## config.mk

```make
export PLATFORM = ihp-sg13g2
export DESIGN_NAME = out_port_alloc
export DESIGN_NICKNAME = d
export VERILOG_FILES = /design/src/rtl/sdm_alloc_pkg.sv /design/src/rtl/out_port_alloc_rr_pick.sv /design/src/rtl/out_port_alloc.sv
export SDC_FILE = /design/constraint.sdc
export NUM_CORES = 1
export LEC_CHECK = 0
export BUFFER_PORTS_ARGS = -buffer_cell sg13g2_buf_4
export CAP_MARGIN = 20
export CORE_MARGIN = 24
export CORE_UTILIZATION = 53
export CTS_CLUSTER_SIZE = 8
export DETAILED_ROUTE_END_ITERATION = 8
export PLACE_DENSITY = 0.81
export SLEW_MARGIN = 5
export SYNTH_ARGS = -nofsm -noshare
export SYNTH_HDL_FRONTEND = slang
export SYNTH_HIERARCHICAL = 1
export SYNTH_SLANG_ARGS = --single-unit
```

## constraint.sdc

```tcl
create_clock -name clk -period 5.12 [get_ports clk]
set_clock_uncertainty 0.2 [all_clocks]
set_input_delay 0.256 -clock clk [delete_from_list [all_inputs] [get_ports clk]]
set_output_delay 0.256 -clock clk [all_outputs]
set_load 0.01 [all_outputs]
```

## src/rtl/sdm_alloc_pkg.sv

```systemverilog
// Shared types and helpers for the output-port allocators: FSM state encoding,
// default sizes, and one-hot <-> index conversion over an 8-input maximum.
package sdm_alloc_pkg;

    typedef enum logic {ALC_IDLE, ALC_LOCK} alc_state_t;

    localparam int NI_DEF    = 5;
    localparam int CNT_W_DEF = 16;
    localparam int MAX_NI    = 8;

    function automatic logic [MAX_NI-1:0] onehot(input logic [2:0] idx);
        onehot      = '0;
        onehot[idx] = 1'b1;
    endfunction

    function automatic logic [2:0] index(input logic [MAX_NI-1:0] oh);
        index = '0;
        for (int i = 0; i < MAX_NI; i++) begin
            if (oh[i]) index = 3'(i);
        end
    endfunction

endpackage

```

## src/rtl/out_port_alloc_rr_pick.sv

```systemverilog
// rr_pick: combinational rotate-priority picker. Returns the first set request
// found scanning ptr, ptr+1, ... wrapping modulo N.
module rr_pick
    import sdm_alloc_pkg::*;
#(
    parameter int N = NI_DEF,
    localparam int PW = (N > 1) ? $clog2(N) : 1
) (
    input  logic [N-1:0]  req,
    input  logic [PW-1:0] ptr,
    output logic [N-1:0]  sel_oh,
    output logic          any
);

    logic [PW-1:0]     cand;
    logic [PW-1:0]     win;
    logic              found;
    logic [MAX_NI-1:0] oh_full;

    always_comb begin
        cand  = '0;
        win   = '0;
        found = 1'b0;
        for (int off = 0; off < N; off++) begin
            cand = PW'((int'(ptr) + off) % N);
            if (!found && req[cand]) begin
                found = 1'b1;
                win   = cand;
            end
        end
    end

    assign any     = |req;
    assign oh_full = any ? onehot(3'(win)) : '0;
    assign sel_oh  = oh_full[N-1:0];

endmodule

```

## src/rtl/out_port_alloc.sv

```systemverilog
// Wormhole allocator for one router output port: round-robin grant, locked until the
// granted input's tail flit transfers. Optional stall watchdog under OPA_WATCHDOG_EN.
module out_port_alloc
    import sdm_alloc_pkg::*;
#(
    parameter int NI     = NI_DEF,
    parameter int TO_CYC = 255,
    parameter int CNT_W  = CNT_W_DEF
) (
    input  logic             clk,
    input  logic             rst,
    input  logic [NI-1:0]    req,
    input  logic [NI-1:0]    flit_vld,
    input  logic [NI-1:0]    eof,
    input  logic             out_rdy,
    output logic [NI-1:0]    gnt,
    output logic             busy,
    output logic             fire,
    output logic [CNT_W-1:0] frame_cnt,
    output logic             to_err
);

    localparam int PW = $clog2(NI);

    alc_state_t        state, state_nxt;
    logic [NI-1:0]     gnt_nxt;
    logic [PW-1:0]     ptr, ptr_nxt, ptr_after;
    logic [CNT_W-1:0]  frame_cnt_nxt;
    logic [NI-1:0]     sel_oh;
    logic              any;
    logic [MAX_NI-1:0] gnt_ext;
    logic [2:0]        gidx;
    logic              eof_fire;
    logic              timeout;

    rr_pick #(.N(NI)) u_pick (
        .req    (req),
        .ptr    (ptr),
        .sel_oh (sel_oh),
        .any    (any)
    );

    always_comb begin
        gnt_ext         = '0;
        gnt_ext[NI-1:0] = gnt;
    end

    assign gidx      = index(gnt_ext);
    assign ptr_after = (int'(gidx) == NI - 1) ? '0 : PW'(int'(gidx) + 1);

    assign busy     = (state == ALC_LOCK);
    assign fire     = busy & out_rdy & |(flit_vld & gnt);
    assign eof_fire = fire & |(eof & flit_vld & gnt);

`ifdef OPA_WATCHDOG_EN
    localparam int WD_W = $clog2(TO_CYC + 1);
    logic [WD_W-1:0] wd;

    // Held at zero while idle, so every lock starts with a fresh count.
    always_ff @(posedge clk) begin
        if (rst || !busy || fire) wd <= '0;
        else                      wd <= wd + WD_W'(1);
    end

    assign timeout = busy & ~fire & (wd == WD_W'(TO_CYC));
    assign to_err  = timeout;
`else
    assign timeout = 1'b0;
    assign to_err  = 1'b0;
`endif

    always_comb begin
        state_nxt     = state;
        gnt_nxt       = gnt;
        ptr_nxt       = ptr;
        frame_cnt_nxt = frame_cnt;
        case (state)
            ALC_IDLE: begin
                if (any) begin
                    state_nxt = ALC_LOCK;
                    gnt_nxt   = sel_oh;
                end
            end
            ALC_LOCK: begin
                // Only the granted input's tail (or a watchdog expiry) unlocks the port.
                if (eof_fire || timeout) begin
                    state_nxt = ALC_IDLE;
                    gnt_nxt   = '0;
                    ptr_nxt   = ptr_after;
                    if (eof_fire && frame_cnt != '1) frame_cnt_nxt = frame_cnt + CNT_W'(1);
                end
            end
            default: state_nxt = ALC_IDLE;
        endcase
    end

    always_ff @(posedge clk) begin
        if (rst) begin
            state     <= ALC_IDLE;
            gnt       <= '0;
            ptr       <= '0;
            frame_cnt <= '0;
        end else begin
            state     <= state_nxt;
            gnt       <= gnt_nxt;
            ptr       <= ptr_nxt;
            frame_cnt <= frame_cnt_nxt;
        end
    end

`ifndef SYNTHESIS
    always_ff @(posedge clk) begin
        if (!rst) begin
            assert ($onehot0(gnt));
            assert (busy == |gnt);
            assert (TO_CYC >= 1);
        end
    end
`endif

endmodule

```

# --- Yosys cells after proc, flatten, opt, wreduce, memory -nomap -nowiden ---
# Index checks and enable logic that the tools add are counted.
word_totals:
  regBits: 25
  input_bits: 18
  out_inout_bits: 24
op_classes:
  add_sub_neg: 6
  n_div: 5
  magnitude_cmp: 7
  n_eq_ne: 4
  n_mux: 32
  bitwise_logic: 7
  reduce_logical: 16
ops:
  columns: ["operator", "n"]
  rows:
  - ["$mod 32x4->32 const B", 4]
  - ["$mod 4x4->32 const B", 1]
  - ["$mux 3", 9]
  - ["$lt 3x4->1 const B", 6]
  - ["$add 16x1->16 const B", 1]
  - ["$ne 16x16->1 const B", 1]
  - ["$and 5x5->5", 3]
  - ["$bmux 1 s3", 5]
  - ["$reduce_or 5->1", 3]
  - ["$mux 1", 13]
  - ["$mux 5", 2]
  - ["$pmux 5 s2", 1]
  - ["$add 3x2->4 const B", 2]
  - ["$logic_and 1x1->1", 6]
  - ["$add 3x1->4 const B", 1]
  - ["$add 3x3->4 const B", 1]
  - ["$logic_not 1->1", 4]
  - ["$ne 2x1->1 const B", 2]
  - ["$reduce_and 2->1", 2]
  - ["$add 3x1->3 const B", 1]
  - ["$and 1x1->1", 3]
  - ["$demux 1 s3", 1]
  - ["$eq 3x3->1 const B", 1]
  - ["$ge 3x1->1 const B", 1]
  - ["other kinds (3)", 3]

# --- Logic depth before layout (Yosys ltp) ---
# Gate-level depths: netlist (run 1).
logic_depth:
  word_depth: 22
  mapped_depth: 11
  ltp_nobuf: 9

# --- By module ---
# The synthesis (run 1) kept the hierarchy.
by_module_without_submodules:
  columns: ["mod", "instances", "cells_per_inst", "area_each_um2", "seq_area_each_um2"]
  rows:
  - ["out_port_alloc", 1, 164, 2625.4, 1224.7]
  - ["rr_pick", 1, 108, 1124.6, 0.0]

# --- Worst setup path after synthesis (run 1) ---
# No wires, ideal clock.
synth_timing:
  kind: "input to register"
  startpoint: "input port req[3]"
  endpoint: "register gnt[0]"
  setup_ns: 0.126
  t_arrival_ns: 1.330
  t_required_ns: 4.794
  slack_ns: 3.464
  path_stages: 10
  path_buffers: 1
  cell_sequence: "buf_2 -> mux2_1 -> a22oi_1 -> o21ai_1 -> nor2_1 -> o21ai_1 -> or3_1 -> nor4_2 -> nand2_1 -> a21oi_1"
synth_between:
  elab_chain_cells: 21
  word_cells_on_any_way: 37
  classes_between: "order compare: 2; eq/ne: 1; mux: 23; reduce/logical: 11"
synth_rtl:
  columns: ["element", "line", "text"]
  rows:
  - ["start, declared", "out_port_alloc.sv:12", "input logic [NI-1:0] req,"]
  - ["$bmux 1 s3", "out_port_alloc_rr_pick.sv:26", "if (!found && req[cand]) begin"]
  - ["$mux 1 (not written as such)", "out_port_alloc_rr_pick.sv:26", null]
  - ["$mux 1", "out_port_alloc_rr_pick.sv:26", null]
  - ["$logic_not 1->1", "out_port_alloc_rr_pick.sv:26", null]
  - ["$logic_and 1x1->1", "out_port_alloc_rr_pick.sv:26", null]
  - ["$mux 1", "out_port_alloc_rr_pick.sv:26", null]
  - ["$logic_not 1->1", "out_port_alloc_rr_pick.sv:26", null]
  - ["$logic_and 1x1->1", "out_port_alloc_rr_pick.sv:26", null]
  - ["[6 not listed]", null, null]
  - ["$mux 3 *", "out_port_alloc_rr_pick.sv:26", null]
  - ["$lt 3x4->1 (not written as such) / $ge 3x1->1 (equally long branches)", "sdm_alloc_pkg.sv:13", "onehot[idx] = 1'b1;"]
  - ["$logic_and 1x1->1 (not written as such)", "sdm_alloc_pkg.sv:13", null]
  - ["$mux 1 (not written as such)", "sdm_alloc_pkg.sv:13", null]
  - ["$demux 1 s3 *", "sdm_alloc_pkg.sv:13", null]
  - ["via sel_oh[0]", "out_port_alloc.sv:29", "logic [NI-1:0] sel_oh;"]
  - ["$mux 5 *", "out_port_alloc.sv:79", "if (any) begin"]
  - ["$pmux 5 s2 *", "out_port_alloc.sv:77", "case (state)"]
  - ["end signal, assigned", "out_port_alloc.sv:105", "gnt <= gnt_nxt;"]
  - ["end, declared", "out_port_alloc.sv:16", "output logic [NI-1:0] gnt,"]
# Mark *: on every way through the listed nets, which the timed path passes. The rest lies on a longest branch. The select of a mux whose other input is x is not followed.
# A chain may end at the register's enable or synchronous reset.

# --- Worst setup path in the final report (run 1) ---
layout_timing:
  startpoint: "register ptr[2]"
  endpoint: "register gnt[0]"
layout_between:
  elab_chain_cells: 22
  word_cells_on_any_way: 43
  classes_between: "add/sub: 4; div: 5; order compare: 2; mux: 23; reduce/logical: 9"
layout_rtl:
  columns: ["element", "line", "text"]
  rows:
  - ["start, declared", "out_port_alloc.sv:27", "logic [PW-1:0] ptr, ptr_nxt, ptr_after;"]
  - ["start signal, assigned", "out_port_alloc.sv:106", "ptr <= ptr_nxt;"]
  - ["parallel branches: the longest is 15 deep, another holds $mod 32x4->32", null, null]
  - ["$mux 3 *", "out_port_alloc_rr_pick.sv:26", null]
  - ["$lt 3x4->1 (not written as such) / $ge 3x1->1 (equally long branches)", "sdm_alloc_pkg.sv:13", null]
  - ["$logic_and 1x1->1 (not written as such)", "sdm_alloc_pkg.sv:13", null]
  - ["$mux 1 (not written as such)", "sdm_alloc_pkg.sv:13", null]
  - ["$demux 1 s3 *", "sdm_alloc_pkg.sv:13", null]
  - ["via sel_oh[0]", "out_port_alloc.sv:29", null]
  - ["$mux 5 *", "out_port_alloc.sv:79", null]
  - ["$pmux 5 s2 *", "out_port_alloc.sv:77", null]
# Mark *: on every way through the listed nets, which the timed path passes. The select of a mux whose other input is x is not followed.

==> results_dict.tcl, run 1 <==
set metrics [dict create \
    synth.yosys.seq_area_share_pct 32.7 \
    die_span_x_um 132 \
    drt-initial-drc-count 123 \
    grt_max_degree 9 \
    report.final.slew_viol_count 0 \
    layout.cells.most_common "sg13g2_buf_4" \
    die_y_um 132 \
    level_count_of_the_clock_h_tree 2 \
    routability_driven_placement_congestion_ratio 0.548 \
    timing.final.setup_violations 0 \
    cts_hold_buffers 0 \
    unrepaired_setup_endpoints_after_global_routing "no" \
    hold_violations 0 \
    globalRouteOverflowTotal 0 \
    hold_path.class "in -> reg" \
    worstSetupStartpointType "flop" \
    postSynthCellCount 272 \
    drive_above_1_share_pct 15.4 \
    worst-r2r-cell-count 11 \
    diodes 0 \
    final_core_density_pct 67.9 \
    number_of_distinct_library_cells_after_synthesis 36 \
    post_synth_instance_area_um2 3750 \
    maxClockFrequency_ghz 0.456 \
    crit_path_top_delay_cell "sg13g2_xnor2_1" \
    synth_area_per_cell_um2 13.8 \
    grtUsagemetal3_pct 9.68 \
    cell_internal_pwr_mw 0.320 \
    yosysWarningCount 4 \
    cp_depth 11 \
    most-common-layout-cells "sg13g2_buf_4 (45), sg13g2_dfrbpq_1 (25), sg13g2_tiehi (25), sg13g2_nor2_1 (23)" \
    path_max_fanout 8 \
    grt_pass1_wl_um 12300 \
    placeableCoreArea_um2 6670 \
    syn2layout_area_growth_pct 20.7 \
    finish.net_count 361 \
    gr-usage-metal2_pct 14.7 \
    power.clock.fraction_pct 21.0 \
    cts_setup_buffers 0 \
    globalRoute.busiestLayer "Metal2" \
    combinational_share_of_power_pct 9.3 \
    grt_util_all_layers_pct 5.95 \
    post_cts_resized 0 \
    cp_data_required_time_ns 4.99 \
    netSwitchingFraction_pct 16.3 \
    clock_tree.root_cell "sg13g2_buf_4" \
    leakage_nw 153 \
    pwr-share-seq_pct 69.6 \
    critical-path-max-stage-delay_ns 0.25 \
    clkTransAtPathRegs_ns 0.05 \
    drv_fanout 0 \
    number_of_global_route_vias_before_repair 2117 \
    rows 21 \
    number_of_well_taps 0 \
    worst-endpoint-arrival_ns 2.07 \
    vias_per_cell 6.11 \
    dominantRegCellSynth "sg13g2_dfrbpq_1" \
    critical_path_buf_inv_count 2 \
    wl_per_cell_um 21.8 \
    design.die.area_um2 17500 \
    min_period_over_period_pct 42.9 \
    grt_antenna_before_repair 0 \
    outcome "completed" \
    drc_errors 0 \
    cts_tree "done" \
    setup-tns-final_ns 0 \
    ios 42 \
    worst_pin_slew_ns 0.398 \
    category_of_the_critical_setup_timing_path "reg -> reg" \
    drtPass1Iterations 4 \
    max_root_sink_buffers 2 \
    cpLargestDelayFamily "simple AND/OR/NAND/NOR gates" \
    cts.sink_count 25 \
    p_per_area_nw_per_um2 84.7 \
    timing.critical_path.cells "buf_1 > xnor2_1 > buf_1 > a22oi_1 > o21ai_1 > nor4_2 > a22oi_1 > nand4_1 > nor4_2 > nand2_1 > a21oi_1" \
    grtUsagemetal4_pct 0 \
    route.antenna.remaining_nets 0 \
    max_cap_violations 0 \
    switchingPower_mw 0.0626 \
    slew_headroom_pct 84.1 \
    irDropWorstVdd_mv 0.508 \
    hold-path-cell-count 3 \
    numCtsBuffers 5 \
    cp_endpoint_kind "flop" \
    initial_utilization_pct 56.2 \
    period_needed_ns 2.19 \
    placement.io_buffers 40 \
    hold-worst-slack_ns 0.113 \
    detailroute.via_count 2103 \
    wl_um 7490 \
    dp.final_hpwl_um 6050 \
    worst_skew_pair.late_latency_ns 0.20 \
    yosys_register_bits 25 \
]
==> worst reg2reg max path: cells and delay by family (launching register included) <==
| kind | cells | stage delay, ns |
|---|---|---|
| compound gates | 4 | 0.47 |
| xor+xnor | 1 | 0.25 |
| buf+inv | 2 | 0.38 |
| flops | 1 | 0.23 |
| simple gates | 4 | 0.56 |
==> area by class of cell <==
class | count | area [um^2]
inverter | 9 | 49.0
tie | 26 | 189
multi-input combinational | 218 | 2260
clock inverter | 3 | 16.3
fill | 365 | 2140
timing repair buffer | 58 | 711
clock buffer | 5 | 72.6
sequential | 25 | 1220
==> per-stage QoR <==
stage | power (mW) | instances | setup slack [ns] | cell area, um^2
after floorplan | 0.291 | 296 | 3.46 | 3920
after global placement | 0.305 | 336 | 3.06 | 4440
after detailed placement | 0.306 | 336 | 2.98 | 4440
after CTS | 0.386 | 344 | 2.96 | 4530
after global routing | 0.395 | 344 | 2.74 | 4530
final | 0.383 | 344 | 2.93 | 4530
==> sequential cells by signal, indices dropped and copies added, names as in the netlist <==
register	count
frame_cnt	16
busy	1
gnt	5
ptr	3
==> cells by family after synthesis <==
family	share of synthesized area, %
AOI/OAI and AO/OA	14.4
other	0.387
buffers and inverters	6.63
DFF	32.7
and+or+nand+nor	37.8
muxes	7.74
xor gates and xnor gates	0.387
==> layer usage <==
layer	share of wire [%]	routed length, um
Metal3	46	3470
Metal5	0	0
Metal4	3.0	226
Metal2	51	3800
==> synthesized netlist by cell type, types with 10 or more instances <==
master,instances,area [um^2]
sg13g2_dfrbpq_1,25,1220
sg13g2_nor2_1,23,167
sg13g2_nand2_1,21,152
sg13g2_nand3_1,21,191
sg13g2_a21oi_1,16,145
sg13g2_mux2_1,16,290
sg13g2_o21ai_1,15,136
sg13g2_nor2b_1,14,127
sg13g2_nand2b_1,12,109
sg13g2_and2_1,11,99.8
sg13g2_a22oi_1,10,108
==> path summary, 6_finish.rpt <==
check	startpoint	end	slack, ns
max	ptr[2]	gnt[0]	2.93
min	rst	frame_cnt[5]	0.11
max reg2reg	ptr[2]	gnt[0]	2.93
min reg2reg	frame_cnt[15]	frame_cnt[15]	0.12
==> power groups by stage <==
stage	sequential (mW)	clock, mW	combinational, mW
detailed placement	0.271	0	0.0352
global placement	0.271	0	0.0345
CTS	0.267	0.0834	0.0354
floorplan	0.270	0	0.0205
finish	0.267	0.0806	0.0357
global route	0.267	0.0892	0.0394
Power figures use the tool's default switching activity.
==> inputs of run 2 (changes only) <==
--- a/config.mk
+++ b/config.mk
@@ -8,10 +8,10 @@
 export BUFFER_PORTS_ARGS = -buffer_cell sg13g2_buf_4
 export CAP_MARGIN = 20
 export CORE_MARGIN = 24
-export CORE_UTILIZATION = 53
+export CORE_UTILIZATION = 52
 export CTS_CLUSTER_SIZE = 8
 export DETAILED_ROUTE_END_ITERATION = 8
-export PLACE_DENSITY = 0.81
+export PLACE_DENSITY = 0.83
 export SLEW_MARGIN = 5
 export SYNTH_ARGS = -nofsm -noshare
 export SYNTH_HDL_FRONTEND = slang
==> constraint.sdc (replaced) <==
create_clock -name clk -period 1.8 [get_ports clk]
set_clock_uncertainty 0.2 [all_clocks]
set_input_delay 0.09 -clock clk [delete_from_list [all_inputs] [get_ports clk]]
set_output_delay 0.09 -clock clk [all_outputs]
set_load 0.01 [all_outputs]
==> run 2 against run 1 <==
  * The flow now finishes with violations (negative setup slack)
  * Clock power grew to 3.0 times the previous value
  * Sequential power rose to 2.8 times the previous value
  * Global-route usage grew 0.37 points
  * Fmax rose by 21%
  * Non-clock buffer count rose by 29
  * Critical path depth fell by 1
  * Final cell count is 8.4% higher
  * Combinational power increased to 3.2 times the previous value
  * Design area rose by 6.9%
  * Power grew to 2.9 times the previous value
==> results_dict.tcl, run 2 (same netlist as run 1, synthesis figures left out) <==
set metrics [dict create \
    globalRouteOverflowTotal 0 \
    setup.worst_path.start "ptr[2]" \
    cp_endpoint_kind "flop" \
    clock_tree.root_cell "sg13g2_buf_4" \
    post-route-worst-setup-slack_ns -0.0179 \
    most-common-layout-cells "sg13g2_buf_4 (46), sg13g2_buf_1 (35), sg13g2_tiehi (25), sg13g2_dfrbpq_1 (24), sg13g2_nor2_1 (22)" \
    power.clock.fraction_pct 21.6 \
    drive_above_1_share_pct 19.3 \
    worst_skew_pair.late_latency_ns 0.20 \
    topRoutingLayerUsed "Metal4" \
    worstSetupStartpointType "flop" \
    cts_tree "done" \
    post_layout_nonfiller_instances 373 \
    hold_violations 0 \
    max_root_sink_buffers 2 \
    metal3_wirelength_um 3700 \
    dp.final_hpwl_um 6370 \
    period_needed_ns 1.82 \
    cp_data_required_time_ns 1.68 \
    grt_util_all_layers_pct 6.32 \
    post-place-ws_ns -0.0174 \
    grt_antenna_before_repair 0 \
    wl_um 8170 \
    path_max_fanout 8 \
    unrepaired_setup_endpoints_after_global_routing "yes" \
    timing.critical_path.cells "buf_8 > buf_1 > nand2b_2 > o21ai_1 > nor2_1 > a22oi_1 > nand4_1 > nor4_2 > nand2_1 > a21oi_2" \
    largest-register "frame_cnt" \
    placement.io_buffers 40 \
    finish.net_count 390 \
    grt_pass1_wl_um 13200 \
    reg_top3 "frame_cnt (16), gnt (5), ptr (3)" \
    netSwitchingFraction_pct 17.4 \
    placeableCoreArea_um2 6710 \
    syn2layout_area_growth_pct 29.0 \
    hold-worst-slack_ns 0.0684 \
    critical-path-max-stage-delay_ns 0.31 \
    worst-endpoint-arrival_ns 1.70 \
    vias_per_cell 6.12 \
    max_ffs_per_register 16 \
    r2r_start "ptr[2]" \
    drtPass1Iterations 4 \
    switchingPower_mw 0.194 \
    crit_path_top_delay_cell "sg13g2_o21ai_1" \
    cell_internal_pwr_mw 0.919 \
    slew_headroom_pct 84.0 \
    initial_utilization_pct 55.9 \
    clkTransAtPathRegs_ns 0.06 \
    cts.sink_count 25 \
    max_cap_violations 0 \
    numCtsBuffers 5 \
    drc_errors 0 \
    maxClockFrequency_ghz 0.550 \
    cpLargestDelayFamily "simple AND/OR/NAND/NOR gates" \
    combinational_share_of_power_pct 10.3 \
    hold_path.class "in -> reg" \
    worst_pin_slew_ns 0.401 \
    critical_path_buf_inv_count 2 \
    design.die.area_um2 17700 \
    leakage_nw 143 \
    worst_hold_startpoint "req[4]" \
    diodes 0 \
    layout.cells.most_common "sg13g2_buf_4" \
    number_of_global_route_vias_before_repair 2151 \
    wl_per_cell_um 21.9 \
    level_count_of_the_clock_h_tree 2 \
    ios 42 \
    outcome "finished, violations left" \
    report.final.slew_viol_count 0 \
    dpl_cells 350 \
    detailroute.via_count 2284 \
    p_per_area_nw_per_um2 230 \
    grt_max_degree 9 \
    rows 21 \
    timing.final.setup_violations 1 \
    route.antenna.remaining_nets 0 \
    wl_metal2_um 4120 \
    irDropWorstVdd_mv 1.51 \
    final_core_density_pct 72.2 \
    drv_fanout 0 \
    violations "negative setup slack" \
    min_period_over_period_pct 101 \
    pwr-share-seq_pct 68.1 \
    drt-initial-drc-count 216 \
    number_of_well_taps 0 \
    routability_driven_placement_congestion_ratio 0.551 \
    metal4_wirelength_um 351 \
    category_of_the_critical_setup_timing_path "reg -> reg" \
    die_y_um 133 \
    die_span_x_um 133 \
]
## run 2: final timing paths
path / endpoint / slack [ns] / depth (start not counted)
worst max-delay path: gnt[0] / -0.02 / 10
worst min-delay path: gnt[4] / 0.07 / 5
worst max register to register: gnt[0] / -0.02 / 10
worst min register to register: frame_cnt[10] / 0.12 / 2
## run 2: metrics by stage
step / setup TNS, ns / power, mW / cell area [um^2]
after CTS: 0 / 1.12 / 4770
after floorplan: 0 / 0.827 / 3920
after global routing: -0.749 / 1.15 / 4840
after global placement: 0 / 0.871 / 4580
after detailed placement: -0.0174 / 0.873 / 4580
final: -0.0179 / 1.11 / 4840
## run 2: power groups by stage
stage	Clock, mW	Combinational [mW]	Sequential, mW
2_1_floorplan	0	0.0583	0.769
5_1_grt	0.266	0.126	0.757
4_1_cts	0.249	0.110	0.758
6_report	0.241	0.114	0.758
3_3_place_gp	0	0.102	0.769
3_5_place_dp	0	0.103	0.770
## run 2: area by class of cell
| type | instances | area, um^2 |
|---|---|---|
| fill | 334 | 1870 |
| sequential | 25 | 1230 |
| clock buffer | 5 | 72.6 |
| clock inverter | 3 | 16.3 |
| tie | 26 | 189 |
| inverter | 9 | 49.0 |
| multi-input combinational | 218 | 2300 |
| timing repair buffer | 87 | 985 |
## run 2: timing repair
action | in CTS | in global routing
setup buffers | 9 | 5
hold endpoints to repair | 6 | 0
endpoints found under the setup margin | 3 | 5
gates resized for setup | 6 | 5
hold buffers | 1 | 0
pin swaps | 10 | 14
## run 2: layer usage
| layer | GRT usage [%] | up-vias |
|---|---|---|
| Metal1 | - | 1166 |
| Metal2 | 15.8 | 1039 |
| Metal3 | 10.1 | 79 |
| Metal4 | 0 | 0 |
| Metal5 | 0 | - |
## run 2: worst min-delay path, delay by kind of cell
family | cells | cell delay [ns]
AO/OA/AOI/OAI | 1 | 0.06
buffers and inverters | 1 | 0.08
AND/OR/NAND/NOR | 3 | 0.19
==> inputs of run 3 (changes only) <==
--- a/config.mk
+++ b/config.mk
@@ -5,6 +5,7 @@
 export SDC_FILE = /design/constraint.sdc
 export NUM_CORES = 1
 export LEC_CHECK = 0
+export ABC_AREA = 1
 export BUFFER_PORTS_ARGS = -buffer_cell sg13g2_buf_4
 export CAP_MARGIN = 20
 export CORE_MARGIN = 24
@@ -12,6 +13,7 @@
 export CTS_CLUSTER_SIZE = 8
 export DETAILED_ROUTE_END_ITERATION = 8
 export PLACE_DENSITY = 0.83
+export REMOVE_ABC_BUFFERS = 1
 export SLEW_MARGIN = 5
 export SYNTH_ARGS = -nofsm -noshare
 export SYNTH_HDL_FRONTEND = slang
==> run 3 against run 2 <==
  * The run still ends with negative setup slack unresolved
  * Routed wire length hardly changed
  * Design area up 6.3%
  * Sequential share of layout area is 1.3 points lower
  * Register-to-register slack about the same
  * Area after synthesis grew 1.6%
  * Non-clock buffer count is 2 lower
  * Die area up 1.0%
  * Combinational power increased by 74%
  * Sequential power is 2% higher
  * Power is 8.2% higher
  * Synthesized cell count up 19%
  * Via count grew 0.66%
  * Critical path type unchanged
==> results_dict.tcl, run 3 <==
set metrics [dict create \
    rows 22 \
    grt_util_all_layers_pct 6.05 \
    worst_skew_pair.late_latency_ns 0.19 \
    cts.sink_count 25 \
    drive_above_1_share_pct 33.6 \
    crit_path_top_delay_cell "sg13g2_dfrbpq_2" \
    period_needed_ns 1.83 \
    routability_driven_placement_congestion_ratio 0.486 \
    final_core_density_pct 72.4 \
    clkTransAtPathRegs_ns 0.05 \
    synth.yosys.seq_area_share_pct 32.1 \
    placement.io_buffers 40 \
    slew_headroom_pct 89.5 \
    drv_fanout 0 \
    grt_antenna_before_repair 0 \
    irDropWorstVdd_mv 1.99 \
    globalRouteOverflowTotal 0 \
    level_count_of_the_clock_h_tree 2 \
    diodes 0 \
    cp_data_required_time_ns 1.67 \
    dominantRegCellSynth "sg13g2_dfrbpq_1" \
    drt-initial-drc-count 169 \
    most-common-layout-cells "sg13g2_nand2_1 (61), sg13g2_buf_4 (47), sg13g2_inv_1 (35), sg13g2_nor2_1 (31)" \
    critical_path_buf_inv_count 2 \
    post-route-worst-setup-slack_ns -0.0292 \
    hold_path.class "in -> reg" \
    drtPass1Iterations 4 \
    netlist.area_leader.share_pct 32.1 \
    grt_pass1_wl_um 12700 \
    design.die.area_um2 17900 \
    number_of_global_route_vias_before_repair 2185 \
    timing.final.setup_violations 4 \
    layout.cells.most_common "sg13g2_nand2_1" \
    worstSetupStartpointType "flop" \
    die_y_um 134 \
    category_of_the_critical_setup_timing_path "reg -> reg" \
    post-place-ws_ns -0.0622 \
    numCtsBuffers 5 \
    yosysWarningCount 4 \
    ios 42 \
    post_synth_instance_area_um2 3810 \
    placeableCoreArea_um2 7110 \
    synth.area.top_cells "sg13g2_dfrbpq_1 (32%), sg13g2_nand2_1 (15%), sg13g2_nor2_1 (7.8%), sg13g2_nand3_1 (7.1%), sg13g2_a21oi_1 (5.7%)" \
    clock_tree.root_cell "sg13g2_buf_4" \
    number_of_distinct_library_cells_after_synthesis 30 \
    route.antenna.remaining_nets 0 \
    cpLargestDelayFamily "simple AND/OR/NAND/NOR gates" \
    maxClockFrequency_ghz 0.547 \
    cts_tree "done" \
    hold_violations 0 \
    multi_input_area_um2 2390 \
    setup-tns-final_ns -0.0497 \
    unrepaired_setup_endpoints_after_global_routing "yes" \
    number_of_well_taps 0 \
    timing.critical_path.cells "inv_4 > nand2_2 > nand2_2 > buf_1 > a21oi_1 > nand2_1 > nand2_2 > a21oi_2 > nand3_1 > nand2_1 > nor2_2 > nand2_2 > nor2_2 > nand2_2 > nor2_2 > a21oi_1 > nor3_1" \
    layout.area.seq_um2 1240 \
    cp_endpoint_kind "flop" \
    wl_per_cell_um 18.8 \
    synth_area_per_cell_um2 11.7 \
    postSynthCellCount 325 \
    synthDominantAreaCellType "sg13g2_dfrbpq_1" \
    p_per_area_nw_per_um2 234 \
    initial_utilization_pct 53.7 \
    synth_most_common_cell "sg13g2_nand2_1" \
    report.final.slew_viol_count 0 \
    leakage_nw 151 \
    max_root_sink_buffers 2 \
    wl_um 8180 \
    reg_top3 "frame_cnt (16), gnt (5), ptr (3)" \
    dp.final_hpwl_um 6550 \
    outcome "finished, violations left" \
    yosys_register_bits 25 \
    final.fill_count 369 \
    critical-path-max-stage-delay_ns 0.23 \
    vias_per_cell 5.30 \
    min_period_over_period_pct 102 \
    detailroute.via_count 2299 \
    path_max_fanout 5 \
    max_ffs_per_register 16 \
    grt_max_degree 9 \
    worst_pin_slew_ns 0.263 \
    finish.net_count 451 \
    drc_errors 0 \
    synth_common_cells "sg13g2_nand2_1 (79), sg13g2_nor2_1 (41), sg13g2_inv_1 (35)" \
    worst-endpoint-arrival_ns 1.70 \
    violations "negative setup slack" \
    max_cap_violations 0 \
    cpMostUsedCell "sg13g2_nand2_2" \
    syn2layout_area_growth_pct 35.0 \
    largest-register "frame_cnt" \
    die_span_x_um 134 \
    finalPower_mw 1.20 \
]
==> run 3: layout make-up <==
cell class	instances	area share [%]
Multi-Input combinational cell	250	46.4
Clock buffer	5	1.41
Sequential cell	25	24.0
Timing Repair Buffer	85	19.6
Clock inverter	3	0.317
Inverter	40	4.58
Tie cell	26	3.67
==> run 3: cell families after synthesis <==
family                    after synthesis  synth area share, %
DFF                                    25                 32.1
buffers and inverters                  48                 8.62
other                                   2                0.381
AOI/OAI and AO/OA                      33                 8.47
xor gates and xnor gates                7                 2.67
and+or+nand+nor                       210                 47.7
==> run 3: metrics by stage <==
step,hold WS (ns),instances,area [um^2]
2_1_floorplan,-0.0573,341,3880
3_3_place_gp,0.0529,404,4640
3_5_place_dp,0.0536,404,4640
4_1_cts,0.0668,414,4780
5_1_grt,0.0990,434,5150
6_report,0.0647,434,5150
==> run 3: power breakdown <==
| part | switching (mW) | internal, mW | total [mW] |
|---|---|---|---|
| Clock | 0.125 | 0.108 | 0.233 |
| Combinational | 0.112 | 0.0856 | 0.198 |
| Sequential | 0.00922 | 0.765 | 0.774 |
| Total | 0.246 | 0.958 | 1.20 |
==> run 3: worst paths after layout <==
| kind | start | end | slack, ns | depth (start not counted) |
|---|---|---|---|---|
| worst max-delay path | ptr[2] | gnt[1] | -0.03 | 17 |
| worst min-delay path | req[4] | busy | 0.06 | 5 |
| worst max register to register | ptr[2] | gnt[1] | -0.03 | 17 |
| worst min register to register | frame_cnt[1] | frame_cnt[1] | 0.11 | 2 |
==> run 3: timing repair <==
action | 4_1_cts | 5_1_grt
gates resized for setup | 3 | 55
hold endpoints to repair | 2 | 0
hold buffers | 1 | 0
pin swaps | 1 | 25
setup endpoints to repair | 5 | 18
setup buffers | 1 | 20
==> run 3: routing by layer <==
layer	track usage, %	vias up	wire [um]
Metal1	-	1245	-
Metal2	16.8	996	4700
Metal3	8.43	58	3130
Metal4	0	0	349
Metal5	0	-	0
==> run 3: worst register-to-register path: stages (launching register included) <==
cell,delay (ns)
sg13g2_dfrbpq_2,0.23
sg13g2_inv_4,0.04
sg13g2_nand2_2,0.05
sg13g2_nand2_2,0.10
sg13g2_buf_1,0.10
sg13g2_a21oi_1,0.09
sg13g2_nand2_1,0.09
sg13g2_nand2_2,0.05
sg13g2_a21oi_2,0.09
sg13g2_nand3_1,0.05
sg13g2_nand2_1,0.07
sg13g2_nor2_2,0.06
sg13g2_nand2_2,0.06
sg13g2_nor2_2,0.11
sg13g2_nand2_2,0.08
sg13g2_nor2_2,0.06
sg13g2_a21oi_1,0.08
sg13g2_nor3_1,0.08
